$ cat src/rtl/ptw_mem_arbiter_pkg.sv
// Shared types and constants for the page-table-walker memory arbiter.
// CacheReq/CacheResp widths live here so the interfaces and logic agree.
package ptw_mem_arbiter_pkg;

   localparam int unsigned AddrW  = 32;
   localparam int unsigned DataW  = 32;
   localparam int unsigned ErrTyW = 2;

   localparam int unsigned ARB_PRIO_RR   = 0;
   localparam int unsigned ARB_PRIO_DATA = 1;

   typedef enum logic {ARB_I = 1'b0, ARB_D = 1'b1} ArbId;

endpackage

$ cat src/rtl/ptw_mem_arbiter_if.sv
// CacheReq (valid/ready request) and CacheResp (untagged, in-order response pulse) channels.
// master drives the channel, slave receives it.
interface cache_req_if;
   import ptw_mem_arbiter_pkg::*;

   logic             valid;
   logic             ready;
   logic [AddrW-1:0] addr;
   logic             wen;
   logic [DataW-1:0] wdata;

   modport master (output valid, output addr, output wen, output wdata, input ready);
   modport slave  (input valid, input addr, input wen, input wdata, output ready);
endinterface

interface cache_resp_if;
   import ptw_mem_arbiter_pkg::*;

   logic              valid;
   logic [DataW-1:0]  rdata;
   logic              error;
   logic [ErrTyW-1:0] errty;

   modport master (output valid, output rdata, output error, output errty);
   modport slave  (input valid, input rdata, input error, input errty);
endinterface

$ cat src/rtl/ptw_mem_arbiter_id.sv
// Requester-ID FIFO: remembers which walker owns each outstanding read.
// Full/empty come from the registered count; no push-to-head bypass.
module ptw_arb_id_fifo
   import ptw_mem_arbiter_pkg::*;
#(
   parameter int unsigned Depth = 2
) (
   input  logic clk,
   input  logic reset,
   input  logic push_i,
   input  ArbId push_id_i,
   input  logic pop_i,
   output logic full_o,
   output logic empty_o,
   output ArbId head_o
);

   localparam int unsigned PtrW = (Depth > 1) ? $clog2(Depth) : 1;
   localparam int unsigned CntW = PtrW + 1;

   ArbId            mem_q [Depth];
   logic [PtrW-1:0] wr_ptr_q, wr_ptr_d, rd_ptr_q, rd_ptr_d;
   logic [CntW-1:0] count_q, count_d;
   logic            do_push, do_pop;

   assign full_o  = (count_q == CntW'(Depth));
   assign empty_o = (count_q == '0);
   assign do_push = push_i & ~full_o;
   assign do_pop  = pop_i & ~empty_o;
   assign head_o  = mem_q[rd_ptr_q];

   always_comb begin
      wr_ptr_d = wr_ptr_q;
      rd_ptr_d = rd_ptr_q;
      // Power-of-two depth lets the pointers wrap on overflow.
      if (do_push) wr_ptr_d = (Depth == 1) ? '0 : wr_ptr_q + PtrW'(1);
      if (do_pop)  rd_ptr_d = (Depth == 1) ? '0 : rd_ptr_q + PtrW'(1);
      count_d = count_q + CntW'(do_push) - CntW'(do_pop);
   end

   always_ff @(posedge clk) begin
      if (reset) begin
         wr_ptr_q <= '0;
         rd_ptr_q <= '0;
         count_q  <= '0;
      end else begin
         wr_ptr_q <= wr_ptr_d;
         rd_ptr_q <= rd_ptr_d;
         count_q  <= count_d;
      end
   end

   always_ff @(posedge clk) begin
      if (do_push) mem_q[wr_ptr_q] <= push_id_i;
   end

endmodule

$ cat src/rtl/ptw_mem_arbiter.sv
// Shares one downstream memory port between the I-side and D-side Sv32 walkers.
// Optional PTW_ARB_PERFCNT_EN adds grant/conflict performance counters.
module ptw_mem_arbiter
   import ptw_mem_arbiter_pkg::*;
#(
   parameter int unsigned OUTSTANDING_DEPTH = 2,
   parameter int unsigned PRIORITY_MODE     = ARB_PRIO_RR,
   parameter int unsigned LOG_ENABLE        = 0
) (
   input  logic                clk,
   input  logic                reset,
   cache_req_if.slave          ireq,
   cache_resp_if.master        iresp,
   cache_req_if.slave          dreq,
   cache_resp_if.master        dresp,
   cache_req_if.master         memreq,
   cache_resp_if.slave         memresp,
   output logic                protocol_err
`ifdef PTW_ARB_PERFCNT_EN
   ,
   output logic [31:0]         perf_igrant,
   output logic [31:0]         perf_dgrant,
   output logic [31:0]         perf_conflict
`endif
);

   ArbId sel, head;
   ArbId lock_id_q, lock_id_d, last_q, last_d;
   logic lock_q, lock_d, perr_q, perr_d;
   logic sel_valid, sel_wen, accept, push, pop, fifo_full, fifo_empty;

   // Tracing is a simulation-only aid; the synthesizable body ignores it.
   logic unused_log_en;
   assign unused_log_en = (LOG_ENABLE != 0);

   always_comb begin
      sel = ARB_I;
      if (lock_q) begin
         sel = lock_id_q;
      end else if (ireq.valid && dreq.valid) begin
         if (PRIORITY_MODE == ARB_PRIO_DATA) sel = ARB_D;
         else                                sel = (last_q == ARB_I) ? ARB_D : ARB_I;
      end else if (dreq.valid) begin
         sel = ARB_D;
      end
   end

   assign sel_valid     = (sel == ARB_D) ? dreq.valid : ireq.valid;
   assign sel_wen       = (sel == ARB_D) ? dreq.wen   : ireq.wen;
   assign memreq.addr   = (sel == ARB_D) ? dreq.addr  : ireq.addr;
   assign memreq.wdata  = (sel == ARB_D) ? dreq.wdata : ireq.wdata;
   assign memreq.wen    = sel_wen;
   // Writes bypass the full check: they never produce a response.
   assign memreq.valid  = ~reset & sel_valid & ~(~sel_wen & fifo_full);
   assign accept        = memreq.valid & memreq.ready;
   assign ireq.ready    = accept & (sel == ARB_I);
   assign dreq.ready    = accept & (sel == ARB_D);
   assign push          = accept & ~sel_wen;

   assign pop           = ~reset & memresp.valid & ~fifo_empty;
   assign iresp.valid   = pop & (head == ARB_I);
   assign dresp.valid   = pop & (head == ARB_D);
   assign iresp.rdata   = memresp.rdata;
   assign iresp.error   = memresp.error;
   assign iresp.errty   = memresp.errty;
   assign dresp.rdata   = memresp.rdata;
   assign dresp.error   = memresp.error;
   assign dresp.errty   = memresp.errty;
   assign protocol_err  = perr_q;

   always_comb begin
      lock_d    = memreq.valid & ~memreq.ready;
      lock_id_d = lock_d ? sel : lock_id_q;
      last_d    = accept ? sel : last_q;
      perr_d    = perr_q | (memresp.valid & fifo_empty);
   end

   always_ff @(posedge clk) begin
      if (reset) begin
         lock_q    <= 1'b0;
         lock_id_q <= ARB_I;
         last_q    <= ARB_I;
         perr_q    <= 1'b0;
      end else begin
         lock_q    <= lock_d;
         lock_id_q <= lock_id_d;
         last_q    <= last_d;
         perr_q    <= perr_d;
      end
   end

   ptw_arb_id_fifo #(
      .Depth (OUTSTANDING_DEPTH)
   ) u_id_fifo (
      .clk       (clk),
      .reset     (reset),
      .push_i    (push),
      .push_id_i (sel),
      .pop_i     (pop),
      .full_o    (fifo_full),
      .empty_o   (fifo_empty),
      .head_o    (head)
   );

`ifdef PTW_ARB_PERFCNT_EN
   logic [31:0] perf_igrant_q, perf_dgrant_q, perf_conflict_q;

   always_ff @(posedge clk) begin
      if (reset) begin
         perf_igrant_q   <= '0;
         perf_dgrant_q   <= '0;
         perf_conflict_q <= '0;
      end else begin
         if (ireq.ready) perf_igrant_q <= perf_igrant_q + 32'd1;
         if (dreq.ready) perf_dgrant_q <= perf_dgrant_q + 32'd1;
         // With both presenting, at most one can be served this cycle.
         if (ireq.valid && dreq.valid) perf_conflict_q <= perf_conflict_q + 32'd1;
      end
   end

   assign perf_igrant   = perf_igrant_q;
   assign perf_dgrant   = perf_dgrant_q;
   assign perf_conflict = perf_conflict_q;
`endif

endmodule

$ cat src/flat_wrapper.sv
// flat-port wrapper written by rule: the top's interface ports become plain ports
module ptw_mem_arbiter_flat import ptw_mem_arbiter_pkg::*;
#(
   parameter int unsigned OUTSTANDING_DEPTH = 2,
   parameter int unsigned PRIORITY_MODE     = ARB_PRIO_RR,
   parameter int unsigned LOG_ENABLE        = 0
)
  (clk, reset, protocol_err, ireq_valid, ireq_addr, ireq_wen, ireq_wdata, ireq_ready, iresp_valid, iresp_rdata, iresp_error, iresp_errty, dreq_valid, dreq_addr, dreq_wen, dreq_wdata, dreq_ready, dresp_valid, dresp_rdata, dresp_error, dresp_errty, memreq_valid, memreq_addr, memreq_wen, memreq_wdata, memreq_ready, memresp_valid, memresp_rdata, memresp_error, memresp_errty);
  cache_req_if ireq_i ();
  cache_resp_if iresp_i ();
  cache_req_if dreq_i ();
  cache_resp_if dresp_i ();
  cache_req_if memreq_i ();
  cache_resp_if memresp_i ();
  input  logic clk;
  input  logic reset;
  output logic protocol_err;
  input wire logic [$bits(ireq_i.valid)-1:0] ireq_valid;
  input wire logic [$bits(ireq_i.addr)-1:0] ireq_addr;
  input wire logic [$bits(ireq_i.wen)-1:0] ireq_wen;
  input wire logic [$bits(ireq_i.wdata)-1:0] ireq_wdata;
  output wire logic [$bits(ireq_i.ready)-1:0] ireq_ready;
  output wire logic [$bits(iresp_i.valid)-1:0] iresp_valid;
  output wire logic [$bits(iresp_i.rdata)-1:0] iresp_rdata;
  output wire logic [$bits(iresp_i.error)-1:0] iresp_error;
  output wire logic [$bits(iresp_i.errty)-1:0] iresp_errty;
  input wire logic [$bits(dreq_i.valid)-1:0] dreq_valid;
  input wire logic [$bits(dreq_i.addr)-1:0] dreq_addr;
  input wire logic [$bits(dreq_i.wen)-1:0] dreq_wen;
  input wire logic [$bits(dreq_i.wdata)-1:0] dreq_wdata;
  output wire logic [$bits(dreq_i.ready)-1:0] dreq_ready;
  output wire logic [$bits(dresp_i.valid)-1:0] dresp_valid;
  output wire logic [$bits(dresp_i.rdata)-1:0] dresp_rdata;
  output wire logic [$bits(dresp_i.error)-1:0] dresp_error;
  output wire logic [$bits(dresp_i.errty)-1:0] dresp_errty;
  output wire logic [$bits(memreq_i.valid)-1:0] memreq_valid;
  output wire logic [$bits(memreq_i.addr)-1:0] memreq_addr;
  output wire logic [$bits(memreq_i.wen)-1:0] memreq_wen;
  output wire logic [$bits(memreq_i.wdata)-1:0] memreq_wdata;
  input wire logic [$bits(memreq_i.ready)-1:0] memreq_ready;
  input wire logic [$bits(memresp_i.valid)-1:0] memresp_valid;
  input wire logic [$bits(memresp_i.rdata)-1:0] memresp_rdata;
  input wire logic [$bits(memresp_i.error)-1:0] memresp_error;
  input wire logic [$bits(memresp_i.errty)-1:0] memresp_errty;
  assign ireq_i.valid = ireq_valid;
  assign ireq_i.addr = ireq_addr;
  assign ireq_i.wen = ireq_wen;
  assign ireq_i.wdata = ireq_wdata;
  assign ireq_ready = ireq_i.ready;
  assign iresp_valid = iresp_i.valid;
  assign iresp_rdata = iresp_i.rdata;
  assign iresp_error = iresp_i.error;
  assign iresp_errty = iresp_i.errty;
  assign dreq_i.valid = dreq_valid;
  assign dreq_i.addr = dreq_addr;
  assign dreq_i.wen = dreq_wen;
  assign dreq_i.wdata = dreq_wdata;
  assign dreq_ready = dreq_i.ready;
  assign dresp_valid = dresp_i.valid;
  assign dresp_rdata = dresp_i.rdata;
  assign dresp_error = dresp_i.error;
  assign dresp_errty = dresp_i.errty;
  assign memreq_valid = memreq_i.valid;
  assign memreq_addr = memreq_i.addr;
  assign memreq_wen = memreq_i.wen;
  assign memreq_wdata = memreq_i.wdata;
  assign memreq_i.ready = memreq_ready;
  assign memresp_i.valid = memresp_valid;
  assign memresp_i.rdata = memresp_rdata;
  assign memresp_i.error = memresp_error;
  assign memresp_i.errty = memresp_errty;
  ptw_mem_arbiter #(.OUTSTANDING_DEPTH(OUTSTANDING_DEPTH), .PRIORITY_MODE(PRIORITY_MODE), .LOG_ENABLE(LOG_ENABLE)) u_core (.clk(clk), .reset(reset), .ireq(ireq_i), .iresp(iresp_i), .dreq(dreq_i), .dresp(dresp_i), .memreq(memreq_i), .memresp(memresp_i), .protocol_err(protocol_err));
endmodule
$ cat config.mk
export PLATFORM = asap7
export DESIGN_NAME = ptw_mem_arbiter_flat
export DESIGN_NICKNAME = d
export VERILOG_FILES = /design/src/rtl/ptw_mem_arbiter_pkg.sv /design/src/rtl/ptw_mem_arbiter_if.sv /design/src/rtl/ptw_mem_arbiter_id.sv /design/src/rtl/ptw_mem_arbiter.sv /design/src/flat_wrapper.sv
export SDC_FILE = /design/constraint.sdc
export NUM_CORES = 1
export LEC_CHECK = 0
export BUFFER_PORTS_ARGS = -buffer_cell BUFx2_ASAP7_75t_R
export CORE_MARGIN = 1.2
export CORE_UTILIZATION = 36
export CORNER = BC
export CTS_CLUSTER_DIAMETER = 8
export DETAILED_ROUTE_END_ITERATION = 6
export MAX_ROUTING_LAYER = M5
export PLACE_DENSITY = 0.88
export SLEW_MARGIN = 40
export SYNTH_ARGS = -nofsm -noshare
export SYNTH_HDL_FRONTEND = slang
export SYNTH_SLANG_ARGS = --single-unit
$ cat constraint.sdc
# times in ps, capacitances in fF
create_clock -name clk -period 470 [get_ports clk]
set_input_delay 23.5 -clock clk [delete_from_list [all_inputs] [get_ports clk]]
set_output_delay 23.5 -clock clk [all_outputs]
set_load 1 [all_outputs]
### Word level (Yosys, flattened, before mapping)

Memory sizes are Yosys's and may differ from the RTL's. A register that Yosys moved wholly into a read port is not among the register bits.
Index checks and enable logic that the tools add are counted.

| storage, ports and cells | value |
|---|---|
| flip-flop bits (word level) | 8 |
| memory bits (writable) | 2 |
| input port bits | 171 |
| output and inout bits | 141 |
| logic and storage cells | 51 |
| memories kept | 1 |

| cells by class | value |
|---|---|
| add/sub/neg operators | 4 |
| eq/ne operators | 1 |
| multiplexer cells | 12 |
| bitwise logic cells | 24 |
| reductions and logical operators | 2 |

Memory list:

| name | words | width | rd ports | clocked after memory_dff | write ports | RTL line | RTL |
|---|---|---|---|---|---|---|---|
| u_core.u_id_fifo.mem_q | 2 | 1 | 1 | 1 | 1 | ptw_mem_arbiter_id.sv:21 | `ArbId mem_q [Depth];` |

Operator list:

| cell | count |
|---|---|
| 32-bit 2-to-1 mux | 2 |
| 1-bit bitwise AND | 15 |
| 1-bit 2-to-1 mux | 10 |
| 1-bit inverter | 8 |
| 1-bit adder (second input constant) | 2 |
| 2-bit by 1-bit adder with 2-bit output | 1 |
| 2-bit equality test (second input constant) | 1 |
| 2-bit zero test | 1 |
| 2-bit by 1-bit subtractor with 2-bit output | 1 |
| 1-bit logical AND | 1 |
| 1-bit OR | 1 |

### Longest topological paths before layout

Gate-level depths: netlist of run 1.

| depth | value |
|---|---|
| word-level depth | 13 |
| gate-level depth with buffers | 6 |
| depth with buffers taken out | 5 |

### Hierarchy

From an unflattened synthesis of run 1, not the netlist that was laid out.

| second synthesis, totals | value |
|---|---|
| cell total of the unflattened synthesis | 296 |
| area total of the unflattened synthesis | 27.454 um^2 |

Modules (own cells, without submodules):

| module | times used | cells each | area an instance (um^2) | sequential area each (um^2) |
|---|---|---|---|---|
| ptw_mem_arbiter | 1 | 254 | 22.249 | 1.166 |
| ptw_arb_id_fifo | 1 | 42 | 5.205 | 2.041 |

### Worst setup path after synthesis of run 1

OpenSTA, ideal clock, no wires.

| path | value |
|---|---|
| kind | flip-flop to output port |
| start point | register u_core.lock_id_q |
| end point | output port memreq_addr[0] |
| arrival time | 154.3 ps |
| data required time | 446.5 ps |
| slack | 292.2 ps |
| cell stages (with the launch flop) | 6 |
| cell sequence | DFFHQNx1 > OR2x4 > BUFx2 > BUFx2 > AND3x1 > AO21x1 |

| between the ends | value |
|---|---|
| cells in the longest elaborated chain, start to end | 2 |

RTL lines:

| what | RTL line | RTL |
|---|---|---|
| start, declared | ptw_mem_arbiter.sv:28 | `ArbId lock_id_q, lock_id_d, last_q, last_d;` |
| start signal, assigned | ptw_mem_arbiter.sv:86 | `lock_id_q <= lock_id_d;` |
| 1-bit 2-to-1 mux | ptw_mem_arbiter.sv:38 | `if (lock_q) begin` |
| 32-bit 2-to-1 mux | ptw_mem_arbiter.sv:50 | `assign memreq.addr = (sel == ARB_D) ? dreq.addr : ireq.addr;` |
| end, declared | flat_wrapper.sv:37 | `output wire logic [$bits(memreq_i.addr)-1:0] memreq_addr;` |

No other way between the ends.

### Worst setup path after layout of run 1

| path | value |
|---|---|
| start point | register u_core.lock_q |
| end point | output port memreq_addr[5] |

| between the ends | value |
|---|---|
| cells in the longest elaborated chain, start to end | 2 |

RTL lines:

| what | RTL line | RTL |
|---|---|---|
| start, declared | ptw_mem_arbiter.sv:29 | `logic lock_q, lock_d, perr_q, perr_d;` |
| start signal, assigned | ptw_mem_arbiter.sv:85 | `lock_q <= lock_d;` |
| 1-bit 2-to-1 mux | ptw_mem_arbiter.sv:38 |  |
| 32-bit 2-to-1 mux | ptw_mem_arbiter.sv:50 |  |

No other way between the ends.

==> results.ini, run 1 <==
[timing]
post-route-min-period_ps = 336
slew_violations = 0
tightest_slew_ps = 174
fin_crit_sh = 0.714
fin_worst_hold_slack_ps = 7.26
setup_tns_ps = 0
max_freq_ghz = 2.98
setup_viol = 0
skew_ps = 1.94
hold_viol_final = 0
max_slew_margin = 0.455
rsz0062_at_grt = no

[global_route]
grt_pass1_vias = 3053
grt-ovfl-total = 0
use_m3 = 0.158
grt_first_pass_wirelength_microns = 1550
grt_util_m4 = 0.0741
grt_usage = 0.123
m2_usage = 0.186
busiest_layer = M2
grt_max_degree = 70

[synth]
synthArstFlopShare = 0
synth_largest_area_cell = BUFx2
syn-instance-count = 307
ys_ff_latch = 11
synth.top_cells.by_count = BUFx2 (83), AO21x1 (69), AND3x1 (66)
netlist_area_sq_um = 28.6
yosysSeqAreaShare = 0.112
synth.most_common_cell = BUFx2
synth.avg_cell_area_sq_um = 0.0931
synth_nets = 478
ys_warn_count = 1
ys_types = 30
synth_area_leaders = BUFx2 (21%), AO21x1 (21%), AND3x1 (20%)
netlist.area_leader.share = 0.212
synth_ff_type = DFFHQNx1

[worst_setup_path]
r2r_slack_ps = 253
cp-end-kind = primary output
cpMaxStageDelayCell = NAND2x2
path_buf_inv = 2
start_kind = register
slowest_delay_ps = 66
crit_chain = AND2x2 > OAI21x1 > NAND2x2 > BUFx6f > AO21x1 > BUFx2
worstPathMaxFanout = 43
critPathTopFamily = simple AND/OR/NAND/NOR gates
r2r-end = u_core.last_q
endpoint = memreq_addr[5]
ff2ff_path_depth = 5
cp.depth = 6
timing.rr.start = u_core.lock_q
crit_start = u_core.lock_q
cp.required_ps = 447
crit_arrival_ps = 312
path_class = reg -> out

[place]
dpl.hpwl_microns = 944
place.gp.congestion = 0.599
io_buffers = 206

[cts]
cts-resized-gates = 0
htree_levels = 1
clock-sinks = 11
cts_hold_buffers = 0
clk_latency_ps = 31
cts_root_buf = BUFx2
cts_setup_buffers = 0
clockBufferDepth = 2
cts.clk_slew.worst_paths_ps = 17
cts_made_buffers = 3
cts_tree = built

[drt]
routed_via_density = 6.79
drc = 0
vias = 3340
wl_per_cell_microns = 2.24
wl_microns = 1100
drtPass1Iterations = 3
antenna_left = 0
drtIter0Drc = 65

[job]
max_cap_viol_count = 0

[floorplan]
initial_utilization = 0.374
dieArea_sq_um = 128
std_cell_rows = 32
chipHeight_microns = 11.3
die_w_microns = 11.3
coreArea_sq_um = 76.5
pin_count = 312

[finish]
layout.nets = 600
diodes = 0
syn2layout_area_growth_pct = 37.7
drive_gt1_frac = 0.554

[run_status]
outcome = finished, final reports clean

[pwr]
power.leakage_nw = 24.1
total_power_mw = 0.221
ir_drop_mv = 0.965
power_density_nw_per_um2 = 5600

[worst_hold_path]
hp-class = in -> reg

==> layout by cell type, fill, tap and decap left out, drive strengths merged <==
cell type  synthesis  final
BUF               91    212
AO21              71     71
AND3              66     66
INV               14     14
DFFHQN            11     11
OR3                9      9
AND2               7      7
NOR2               6      6
AND4               5      5
OA21               3      3
OA211              3      3
AOI21              3      3
NAND2              3      3
OAI21              2      2
OR5                2      2
XOR2               2      2
AO32               2      2
AOI211             2      2
OR2                1      1
AND5               1      1
NOR3               1      1
AO31               1      1
XNOR2              1      1
==> per-stage QoR <==
| step | instances | worst slack (ps) | utilization | cell area [sq um] |
|---|---|---|---|---|
| after CTS | 492 | 145 | 0.515 | 39.4 |
| after global placement | 488 | 185 | 0.509 | 38.9 |
| final | 492 | 134 | 0.515 | 39.4 |
| after global routing | 492 | 128 | 0.515 | 39.4 |
| after detailed placement | 488 | 180 | 0.509 | 38.9 |
| after floorplan | 307 | 292 | - | 28.6 |
==> kinds of logic after synthesis <==
family                 after synthesis  share of synthesized area
AO/OA/AOI/OAI                       87                      0.290
XOR/XNOR                             3                     0.0168
buffers and inverters              105                      0.259
flip-flops                          11                      0.112
AND/OR/NAND/NOR                    101                      0.322
==> flip-flops by register name (all words and copies together), names as in the netlist, named ones only <==
register / cells
u_core.last_q: 1
u_core.lock_id_q: 1
u_core.lock_q: 1
u_core.protocol_err: 1
u_core.u_id_fifo.count_q: 2
u_core.u_id_fifo.mem_q: 2
u_core.u_id_fifo.rd_ptr_q: 1
u_core.u_id_fifo.wr_ptr_q: 1
==> cell type report <==
type	instances	area [sq um]
Clock buffer	4	0.452
Tap cell	64	1.87
Timing Repair Buffer	208	15.3
Sequential cell	11	3.21
Multi-Input combinational cell	191	18.0
Fill cell	382	37.1
Inverter	14	0.627
==> worst min-delay path by stage <==
stage / startpoint / end / cells past startpoint
final: reset / u_core.last_q / 2
after global routing: reset / u_core.last_q / 2
after CTS: reset / u_core.last_q / 2
after detailed placement: u_core.u_id_fifo.mem_q[0] / u_core.u_id_fifo.mem_q[0] / 1
after global placement: u_core.u_id_fifo.mem_q[0] / u_core.u_id_fifo.mem_q[0] / 1
after floorplan: reset / u_core.last_q / 2
==> metal layers <==
metal / wire, microns / vias up
M4: 261 / 221
M1: - / 1249
M5: 137 / 0
M2: 305 / 1530
M7: 0 / -
M6: 0 / 0
M3: 396 / 340
==> power breakdown <==
group          switching [mW]  total [mW]  internal (mW)
Combinational          0.0548       0.137         0.0823
Sequential            0.00459      0.0470         0.0424
Clock                  0.0136      0.0365         0.0228
==> worst register-to-register path: cells and delay by family, from the launching register on <==
kind	cells	stage delay, ps
AOI/OAI and AO/OA	2	66
and+or+nand+nor	3	95
DFF	1	47
Note: power is estimated with default switching activity, not from simulation.
==> inputs of run 2 (changes only) <==
ABC_AREA = 1   (was unset)
CORE_UTILIZATION = 33   (was 36)
PLACE_DENSITY = 0.84   (was 0.88)
clock period = 320 ps   (was 470 ps; I/O delays follow)
==> results.ini, run 2 <==
[drt]
routed.top_layer = M5
wl_m4_microns = 162
wl_m2_microns = 334
routed_via_density = 5.92
drtPass1Iterations = 4
wl_microns = 990
drtIter0Drc = 24
wl_per_cell_microns = 2.02
wl_m3_microns = 342
drc = 0
vias = 2900
antenna_left = 0

[worst_setup_path]
r2r_slack_ps = 105
crit_chain = NOR2x1 > INVx1 > OAI21x1 > BUFx3 > AND2x2 > AO21x1 > BUFx2
crit_arrival_ps = 228
endpoint = memreq_wdata[12]
ff2ff_path_depth = 10
r2r-end = u_core.u_id_fifo.count_q[1]
timing.rr.start = u_core.lock_q
worstPathMaxFanout = 36
cp.required_ps = 304
crit_start = u_core.lock_q
cpMaxStageDelayCell = DFFHQNx1
cp-end-kind = primary output
path_class = reg -> out
slowest_delay_ps = 48
start_kind = register

[floorplan]
dieArea_sq_um = 130
chipHeight_microns = 11.4
initial_utilization = 0.348
die_w_microns = 11.4
coreArea_sq_um = 77.0
std_cell_rows = 32
pin_count = 312

[timing]
post-route-min-period_ps = 244
max_freq_ghz = 4.10
setup_tns_ps = 0
setup_viol = 0
skew_ps = 1.56
max_slew_margin = 0.735
hold_viol_final = 0
fin_crit_sh = 0.762
tightest_slew_ps = 84.6
slew_violations = 0
rsz0062_at_grt = no

[global_route]
grt_usage = 0.114
grt-ovfl-total = 0
grt_pass1_vias = 2829
grt_max_degree = 38
grt_first_pass_wirelength_microns = 1510

[synth]
synth.most_common_cell = BUFx2
netlist.area_leader.share = 0.229
synth_area_leaders = BUFx2 (23%), AO21x1 (22%), AND2x2 (21%)
synth_nets = 465
synth.avg_cell_area_sq_um = 0.0910
synth.top_cells.by_count = BUFx2 (84), AO21x1 (66), AND2x2 (65)
netlist_area_sq_um = 26.8
ys_types = 19
synthArstFlopShare = 0
syn-instance-count = 294
yosysSeqAreaShare = 0.120
synth_ff_type = DFFHQNx1
ys_ff_latch = 11
ys_warn_count = 1
synth_largest_area_cell = BUFx2

[cts]
clockBufferDepth = 2
clock-sinks = 11
cts_root_buf = BUFx2
cts_tree = built
cts_made_buffers = 3
htree_levels = 1
cts-resized-gates = 0
clk_latency_ps = 30
cts_setup_buffers = 0
cts.clk_slew.worst_paths_ps = 16

[finish]
syn2layout_area_growth_pct = 43.2
layout.nets = 598
final_common_cell = BUFx2
drive_gt1_frac = 0.688
final_cell_mix = BUFx2 (212), AO21x1 (66), AND2x2 (65), INVx1 (17), NAND2x1 (14)
postLayoutCellArea_sq_um = 38.3
largest_registers = u_core.u_id_fifo.count_q: 2 flops, u_core.u_id_fifo.mem_q: 2 flops
diodes = 0

[run_status]
outcome = finished, final reports clean

[place]
dpl_cell_area_sq_um = 37.9
dpl.hpwl_microns = 896
io_buffers = 206
place.gp.congestion = 0.597

[worst_hold_path]
hp-class = in -> reg

[pwr]
power.leakage_nw = 24.1
power_density_nw_per_um2 = 7560
ir_drop_mv = 1.78

[job]
max_cap_viol_count = 0

run 2: cell types whose count changed after synthesis, moves of 4 or more:
cell	delta
INVx1	+4
AND2x2	+58
AND3x1	-63
NAND2x1	+12
OAI21x1	+4
OR3x1	-8
BUFx3	-7
NOR2x1	+6
run 2: power by group:
group | total (mW) | leakage, nW | switching (mW) | internal (mW)
Combinational | 0.191 | 22.2 | 0.0766 | 0.114
Sequential | 0.0643 | 1.76 | 0.00376 | 0.0606
Clock | 0.0345 | 0.174 | 0.0179 | 0.0166
Total | 0.289 | 24.1 | 0.0983 | 0.191
run 2: worst min path at each step:
| stage | start | end | slack (ps) | depth (start not counted) |
|---|---|---|---|---|
| floorplan | reset | register | 12 | 1 |
| global placement | reset | u_core.u_id_fifo.rd_ptr_q | 28 | 2 |
| detailed placement | reset | u_core.u_id_fifo.rd_ptr_q | 28 | 2 |
| CTS | reset | u_core.u_id_fifo.rd_ptr_q | 6 | 3 |
| global route | reset | u_core.u_id_fifo.rd_ptr_q | 6 | 3 |
| finish | reset | u_core.u_id_fifo.rd_ptr_q | 7 | 3 |
run 2: final cells by class:
class / instances / area [sq um]
sequential: 11 / 3.21
timing repair buffer: 212 / 15.5
inverter: 18 / 0.802
tap: 64 / 1.87
fill: 410 / 38.7
multi-input combinational: 181 / 16.6
clock buffer: 4 / 0.292
run 2: repair_timing:
item / in CTS / in global routing
endpoints found under the hold margin: 3 / 0
endpoints found under the setup margin: 0 / 0
hold buffers: 2 / 0
run 2: layer usage:
metal  vias to the layer above  GRT usage
M7                           -          -
M6                           0          -
M5                           0     0.0735
M4                         221     0.0583
M3                         278      0.135
M2                        1270      0.173
M1                        1131          -
run 2: cell families after synthesis:
kind of cell | share of synthesized area
XOR/XNOR | 0.0120
flip-flops | 0.120
AO/OA/AOI/OAI | 0.275
buffers and inverters | 0.259
AND/OR/NAND/NOR | 0.334
run 2: through the flow:
step	worst slack [ps]	cells	util	total power, mW	hold slack, ps
2_1_floorplan	113	294	-	0.194	12.4
3_3_place_gp	107	484	0.492	0.255	28.3
3_5_place_dp	102	484	0.492	0.258	28.2
4_1_cts	81.2	490	0.498	0.291	6.22
5_1_grt	66.3	490	0.498	0.301	5.93
6_report	76.0	490	0.498	0.289	6.66
run 2: critical path: cells and delay by family, from the launching register on:
family	cells	cell delay, ps
flip-flops	1	48
buffers and inverters	3	59
AND/OR/NAND/NOR	2	43
AO/OA/AOI/OAI	2	33
==> inputs of run 3 (changes only) <==
ABC_AREA = 0   (was 1)
CORE_UTILIZATION = 30   (was 33)
PLACE_DENSITY = 0.79   (was 0.84)
clock period = 220 ps   (was 320 ps; I/O delays follow)
==> results.ini, run 3 (synthesis gave the netlist of run 1 again) <==
[floorplan]
dieArea_sq_um = 148
die_w_microns = 12.2
coreArea_sq_um = 91.9
chipHeight_microns = 12.2
initial_utilization = 0.311
std_cell_rows = 35
pin_count = 312

[timing]
rsz0062_at_grt = yes
skew_ps = 1.81
tightest_slew_ps = 60.5
max_slew_margin = 0.811
fin_ws_ps = 5.11
hold_viol_final = 0
post-route-min-period_ps = 215
max_freq_ghz = 4.65
setup_viol = 0
slew_violations = 0
fin_crit_sh = 0.977

[finish]
syn2layout_area_growth_pct = 43.3
final_util = 0.446
final_common_cell = BUFx2
drive_gt1_frac = 0.568
fill_cells = 512
final_cell_mix = BUFx2 (211), AO21x1 (69), AND3x1 (66), INVx1 (13), DFFHQNx1 (10)
postLayoutCellArea_sq_um = 41.0
largest_registers = u_core.u_id_fifo.count_q: 2 flops, u_core.u_id_fifo.mem_q: 2 flops
layout.nets = 612
diodes = 0
stdcell_count = 510

[cts]
htree_levels = 1
cts.clk_slew.worst_paths_ps = 16
cts_tree = built
cts_root_buf = BUFx2
clk_latency_ps = 30
clock-sinks = 11
cts_made_buffers = 3
clockBufferDepth = 2

[pwr]
power.leakage_nw = 25.8
total_power_mw = 0.457
power_density_nw_per_um2 = 11200
ir_drop_mv = 3.07

[worst_setup_path]
cp-end-kind = primary output
worstPathMaxFanout = 35
path_class = reg -> out
crit_chain = OR2x6 > NAND2x2 > BUFx10 > AO21x1 > BUFx2
critPathTopFamily = flip-flops
slowest_delay_ps = 52
start_kind = register
crit_arrival_ps = 204
cp.required_ps = 209
path_buf_inv = 2
cpMaxStageDelayCell = DFFHQNx2

[job]
max_cap_viol_count = 0

[drt]
drtPass1Iterations = 4
antenna_left = 0
vias = 3400
wl_per_cell_microns = 2.27
drtIter0Drc = 34
routed_via_density = 6.67
drc = 0
wl_microns = 1160

[global_route]
grt_pass1_vias = 3184
grt_usage = 0.113
grt_max_degree = 43
grt-ovfl-total = 0
grt_first_pass_wirelength_microns = 1690

[run_status]
outcome = finished, final reports clean

[place]
io_buffers = 206
place.gp.congestion = 0.623
dpl.hpwl_microns = 994
place_ws_ps = 17.5
dpl.cell_count = 498
dpl_cell_area_sq_um = 39.6

[worst_hold_path]
hp-class = in -> reg

[run 3: cell count changes in the layout (fill, tap and decap cells not counted), moves of 3 or more]
cell / previous run / this run
BUFx3: 4 / 7
AND2x2: 65 / 7
AND3x1: 3 / 66
NOR2x1: 12 / 6
INVx1: 17 / 13
AND4x1: 0 / 3
OR3x1: 0 / 8
NAND2x1: 14 / 2
OAI21x1: 6 / 2
AO21x1: 66 / 69
[run 3: layout make-up]
cell class	count	area, sq um	share of cell area
multi-input combinational	191	18.0	0.440
timing repair buffer	220	16.8	0.409
sequential	11	3.22	0.0786
tap	70	2.04	0.0498
inverter	14	0.627	0.0153
clock buffer	4	0.292	0.00712
[run 3: tightest hold or removal path: stages]
cell      delay [ps]
BUFx2             10
BUFx2             19
AOI211x1           9
[run 3: timing repair]
| item | CTS | global route |
|---|---|---|
| pin swaps | 0 | 4 |
| setup buffers | 4 | 2 |
| hold buffers | 1 | 0 |
| gates resized for setup | 2 | 8 |
| endpoints found under the hold margin | 2 | 0 |
| setup endpoints to repair | 65 | 64 |
| gates cloned | 0 | 1 |
[run 3: worst paths after layout]
check / start / cells after the start / endpoint / slack [ps]
setup / recovery: u_core.lock_id_q / 5 / memreq_wdata[5] / 5
hold reg to reg: u_core.u_id_fifo.mem_q[0] / 1 / u_core.u_id_fifo.mem_q[0] / 39
setup reg to reg: u_core.lock_q / 6 / u_core.u_id_fifo.count_q[0] / 42
hold / removal: reset / 3 / u_core.last_q / 7
[run 3: per-stage QoR]
| step | hold WS [ps] | setup TNS [ps] |
|---|---|---|
| 3_3_place_gp | 22.0 | 0 |
| 5_1_grt | 6.05 | -6.45 |
| 4_1_cts | 5.82 | 0 |
| 2_1_floorplan | 21.2 | 0 |
| 6_report | 7.01 | 0 |
| 3_5_place_dp | 22.0 | 0 |
[run 3: per-layer routing]
layer  vias up  routed length [microns]  track usage
M7           -                        0            -
M6           0                        0            -
M5           0                      151       0.0576
M4         228                      216       0.0572
M3         328                      414        0.140
M2        1571                      377        0.180
M1        1273                        -            -
[run 3: power breakdown]
part | internal [mW] | switching, mW | total, mW
clock network | 0.0241 | 0.0257 | 0.0498
logic | 0.185 | 0.121 | 0.306
registers | 0.0909 | 0.00984 | 0.101
total | 0.300 | 0.157 | 0.457
